<file path="src/rtl/delta_decoder.sv">
// delta_decoder: rebuilds an unsigned sample stream from a frame seed followed
// by signed differences, one word per cycle with valid/ready on both sides.
//
// state | meaning
// SEED  | next accepted word is the absolute seed of a new frame
// RUN   | next accepted word is a difference added to prev
module delta_decoder #(
  parameter int DW       = 8,
  parameter bit SATURATE = 1'b1,
  parameter int CNT_W    = 16
) (
  input  logic             clk,
  input  logic             rst_n,
  input  logic             in_valid,
  output logic             in_ready,
  input  logic [DW:0]      in_diff,
  input  logic             in_last,
  output logic             out_valid,
  input  logic             out_ready,
  output logic [DW-1:0]    out_sample,
  output logic             out_first,
  output logic             out_last,
  output logic             out_ovf,
  output logic [CNT_W-1:0] out_count
);

  typedef enum logic {SEED = 1'b0, RUN = 1'b1} state_t;

  state_t               state, state_nx;
  logic [DW-1:0]        prev;
  logic [CNT_W-1:0]     counter;
  logic                 fire_in;
  logic signed [DW+1:0] sum;
  logic [DW-1:0]        sample_nx;
  logic                 ovf_nx;
  logic                 first_nx;
  logic [CNT_W-1:0]     count_nx;

  assign in_ready = !out_valid || out_ready;
  assign fire_in  = in_valid && in_ready;

  // prev zero-extended, difference sign-extended: DW+2 bits hold both extremes
  assign sum = $signed({2'b00, prev}) + $signed({in_diff[DW], in_diff});

  always_comb begin
    state_nx  = state;
    sample_nx = sum[DW-1:0];
    ovf_nx    = 1'b0;
    first_nx  = 1'b0;
    count_nx  = counter;
    if (state == SEED) begin
      sample_nx = in_diff[DW-1:0];
      first_nx  = 1'b1;
      count_nx  = '0;
    end else begin
      // low DW bits of sum are already the wrapped result
      if (sum[DW+1]) begin
        ovf_nx = 1'b1;
        if (SATURATE) sample_nx = '0;
      end else if (sum[DW]) begin
        ovf_nx = 1'b1;
        if (SATURATE) sample_nx = '1;
      end
      count_nx = (&counter) ? counter : counter + 1'b1;
    end
    if (fire_in) state_nx = in_last ? SEED : RUN;
  end

  always_ff @(posedge clk or negedge rst_n) begin
    if (!rst_n) state <= SEED;
    else        state <= state_nx;
  end

  always_ff @(posedge clk or negedge rst_n) begin
    if (!rst_n) begin
      out_valid  <= 1'b0;
      out_sample <= '0;
      out_first  <= 1'b0;
      out_last   <= 1'b0;
      out_ovf    <= 1'b0;
      out_count  <= '0;
      prev       <= '0;
      counter    <= '0;
    end else if (fire_in) begin
      out_valid  <= 1'b1;
      out_sample <= sample_nx;
      out_first  <= first_nx;
      out_last   <= in_last;
      out_ovf    <= ovf_nx;
      out_count  <= count_nx;
      prev       <= sample_nx;
      counter    <= count_nx;
    end else if (out_ready) begin
      out_valid  <= 1'b0;
    end
  end

endmodule

</file>
<file path="config.mk">
export PLATFORM = asap7
export DESIGN_NAME = delta_decoder
export DESIGN_NICKNAME = d
export VERILOG_FILES = /design/src/rtl/delta_decoder.sv
export SDC_FILE = /design/constraint.sdc
export NUM_CORES = 1
export LEC_CHECK = 0
export BUFFER_PORTS_ARGS = -buffer_cell BUFx2_ASAP7_75t_R
export CORE_MARGIN = 2
export CORE_UTILIZATION = 40
export CORNER = BC
export CTS_BUF_LIST = BUFx4_ASAP7_75t_R BUFx8_ASAP7_75t_R
export CTS_CLUSTER_SIZE = 25
export DETAILED_ROUTE_END_ITERATION = 10
export PLACE_DENSITY = 0.68
export SLEW_MARGIN = 20
export SYNTH_ARGS = -nofsm -noshare
export SYNTH_HDL_FRONTEND = slang
export SYNTH_SLANG_ARGS = --single-unit
</file>
<file path="constraint.sdc">
# times in ps, capacitances in fF
create_clock -name clk -period 285 [get_ports clk]
set_input_delay 14.25 -clock clk [delete_from_list [all_inputs] [get_ports clk]]
set_output_delay 14.25 -clock clk [all_outputs]
set_load 0.5 [all_outputs]
</file>
Word-level counts from Yosys, hierarchy flattened
Cells that the tools add are included.
Cells by class
  add/sub/neg operators: 2
  $mul: 0
  divide/modulo/power cells: 0
  magnitude comparators: 0
  eq/ne operators: 1
  shift-type cells: 0
  muxes and demuxes: 12
  bitwise operators: 0
  reduce and logical (&&, ||, !) cells: 6
Operators by type and width (count)
  two-way mux 16 bit: 2
  two-way mux 8 bit: 3
  adder 16 x 1 -> 16 bit (second input constant): 1
  AND reduction 16 bit: 1
  adder 9 x 9 -> 10 bit: 1
  two-way mux 1 bit: 7
  inequality test 2 bit (second input constant): 1
  AND reduction 2 bit: 1
  nonzero test 2 bit: 1
  logical AND 1 bit: 1
  logical NOT 1 bit: 1
  logical OR 1 bit: 1
Storage, ports and cells
  bits in registers: 29
  bits in latches: 0
  RAM bits: 0
  bits in read-only memories: 0
  memories kept: 0

Logic depth before layout (Yosys ltp)
  depth in word-level cells: 4
  gate-level depth with buffers: 10
  depth with buffers taken out: 10

Least setup slack after synthesis
OpenSTA, ideal clock, no wires.
  kind: reg-to-reg
  from: reg prev[0]
  to: reg prev[7]
  arrival time: 248.7 ps
  required time: 279.3 ps
  path slack: 30.7 ps
  stages on the path, launching flop included: 11
  buffers on the path: 0
  clock period less this slack: 254.3 ps
  cells stage by stage: DFFASRHQNx1 > INVx1 > NAND2x1 > FAx1 > FAx1 > INVx1 > MAJx2 > AO221x1 > AND5x1 > OR4x1 > OR3x1
Between the ends
  longest elaborated chain between the ends: 4
Ends and longest elaborated chain
  start: declaration: RTL line 30  | logic [DW-1:0] prev;
  start signal: assignment: RTL line 91  | prev <= sample_nx;
  adder 9 x 9 -> 10 bit (*): RTL line 43  | assign sum = $signed({2'b00, prev}) + $signed({in_diff[DW], in_diff});
  two-way mux 8 bit: RTL line 60  | end else if (sum[DW]) begin
  two-way mux 8 bit (*): RTL line 57  | if (sum[DW+1]) begin
  two-way mux 8 bit (*): RTL line 51  | if (state == SEED) begin
Mark *: on every way between the ends. The rest lies on a longest branch, timed or not.
A chain may end at the register's enable or synchronous reset.

Final worst setup path
Ends and elaborated chain as after synthesis.

==> reports/metrics.cfg <==
[status]
status=complete, but fails checks
failed_checks=hold timing

[drt]
wl_per_cell_um=1.76
ant_nets=0
routed_wl_um=623
routed_via_density=6.29
drc=0
drt-initial-drc-count=110
drtPass1Iterations=4
via_count=2225

[synth]
ys_seq_area_share_pct=37.6
synth_top_area_cell=DFFASRHQNx1
ys_ff_latch=29
ys_types=36
synthTopCellsByArea=DFFASRHQNx1 38%, XNOR2x2 7.1%, INVx1 6.0%
avgSynthCellArea_um2=0.135
yosysWarnings=1
synthCells=216
netlist.area_leader.share_pct=37.6
syn_area_um2=29.2

[placement]
placed_area_um2=34.9
pre_cts_ws_ps=18.3
hpwl_um=467
io_buffer_count=42
gp_congestion=0.543

[timing]
hold_viol=2
fin_crit_sh_pct=94.7
drv_slew=0
skew_ps=2.08
setup-tns-final_ps=0
rsz0062_at_grt=false
finalCriticalPeriod_ps=270
fmax_mhz=3700
slew_headroom_pct=68.7
hold_slack_ps=-0.199
finalSetupViolations=0
worst_slack_ps=15.0
tightest_slew_ps=100

[worst_setup_path]
path_cells=INVx1 > NAND2x1 > FAx1 > FAx1 > INVx1 > MAJx2 > AO221x1 > AND5x1 > OR4x1 > OR3x1
worst_ep_required_time_ps=320
worst_ep_arrival_time_ps=305
path_max_fanout=4
ff2ff_path_depth=10
path_depth=10
r2r_slack_ps=15
rr_startpoint=prev[0]$_DFFE_PN0P_
crit_type=flop to flop
r2r_end=prev[7]$_DFFE_PN0P_
crit_start=prev[0]$_DFFE_PN0P_
crit_buf_inv=2
critPathCapture=prev[7]$_DFFE_PN0P_
cpPeakStageDelay_ps=47
worst_setup_path_start_kind=flop
crit_family=simple AND/OR/NAND/NOR gates
slowest_stage=DFFASRHQNx1
end_kind=flop

[flow_run]
cap_violations=0

[clocking]
clock-sinks=29
clk_pin_slew_ps=14
post_cts_resized=0
cts_max_path_buffers=2
cts_setup_buffers=0
tritoncts=built
holdBufCountCts=5
cts-buffers-inserted=5
htreeDepth=2
insertion_delay_ps=40
root_buffer=BUFx4

[grt]
grt_pass1_wl_um=1020
grt_max_degree=30
grt_pass1_vias=2086
track_usage_pct=4.85
grt_remaining_overflow=0

[die]
fp.dieH_um=12.5
die-area_um2=157
initial_core_util_pct=41.2
core-area_um2=71.0
die_x_um=12.5
rows=31
top_level_ports=43

[cells_and_area]
drive_above_1_share_pct=37.0
antenna_cells=0
layout_commonest_cell=BUFx2
nets=308
area_growth_pct=23.3
stdcell_area_um2=36.0
final_cell_mix=47 x BUFx2, 40 x INVx1, 29 x DFFASRHQNx1, 29 x TIEHIx1, 16 x AND3x1

[power]
p_leak_nw=18.2
ir_drop_v=0.00376
powerDensity_mw_per_mm2=18400

[min_path]
hold_class=input port to async pin

cell families after synthesis:
group                      count (synthesis)  synth area share (%)
xor gates and xnor gates                  15                  8.28
other                                      1                 0.150
AOI/OAI and AO/OA                         43                  17.5
DFF                                       29                  37.6
adders and majority gates                 12                  5.89
buffers and inverters                     49                  8.43
and+or+nand+nor                           67                  22.1
layer usage:
metal,vias to the layer above,track usage (%),wire length (µm)
M1,846,-,-
M2,1247,10.4,232
M3,98,9.67,314
M4,34,1.45,44
M5,0,2.00,32
M6,0,0,0
M7,-,0,0
cells in the mapped netlist, drive strengths merged:
cell	instances
OR3	9
OR5	4
AO221	2
INV	40
NOR3	2
OR2	4
TIEHI	1
MAJ	10
AND3	16
BUF	9
AO22	4
AOI22	1
OAI21	8
FA	2
AOI221	4
NAND3	1
AND4	1
AO32	1
XOR2	1
AO21	10
OA211	3
OR4	5
OA21	7
AND5	2
DFFASRHQN	29
XNOR2	14
AOI21	3
AND2	9
NOR2	4
NAND2	10
state kept, by name, summed over array words and instances, names as in the netlist:
register   flops
state          1
out_last       1
out_first      1
prev           8
out_valid      1
out_count     16
out_ovf        1
how the worst min path moves through the flow:
stage	startpoint	end	slack, ps	cells past startpoint
5_1_grt	rst_n	out_count[7]$_DFFE_PN0P_	2	2
6_report	rst_n	out_count[7]$_DFFE_PN0P_	-0.2	2
3_5_place_dp	in_valid	out_valid$_DFFE_PN0P_	30	3
4_1_cts	rst_n	out_count[7]$_DFFE_PN0P_	1	2
3_3_place_gp	in_valid	out_valid$_DFFE_PN0P_	30	3
2_1_floorplan	rst_n	out_count[0]$_DFFE_PN0P_	-3	0
power breakdown:
group / internal (mW) / leakage [nW] / total [mW] / switching, mW
sequential: 0.163 / 3.17 / 0.201 / 0.0376
combinational: 0.188 / 14.4 / 0.345 / 0.157
clock: 0.0658 / 0.609 / 0.116 / 0.0502
cell type report:
cell class,count,area [µm²]
Timing Repair Buffer,50,3.69
Tie cell,29,1.27
Sequential cell,29,11.0
Inverter,40,1.75
Clock buffer,7,0.787
Multi-Input combinational cell,137,15.7
Tap cell,62,1.81
Fill cell,410,34.9
stage by stage:
stage	total power, mW	instances	util [%]
finish	0.662	354	50.7
global route	0.688	354	50.7
CTS	0.666	354	50.7
detailed placement	0.547	342	49.1
global placement	0.546	342	49.1
floorplan	0.478	244	-
worst reg2reg max path, stage delays in order, from the launching register on:
cell,delay (ps)
DFFASRHQNx1,47
INVx1,12
NAND2x1,17
FAx1,26
FAx1,31
INVx1,12
MAJx2,23
AO221x1,30
AND5x1,24
OR4x1,24
OR3x1,21
Power figures use the tool's default switching activity.
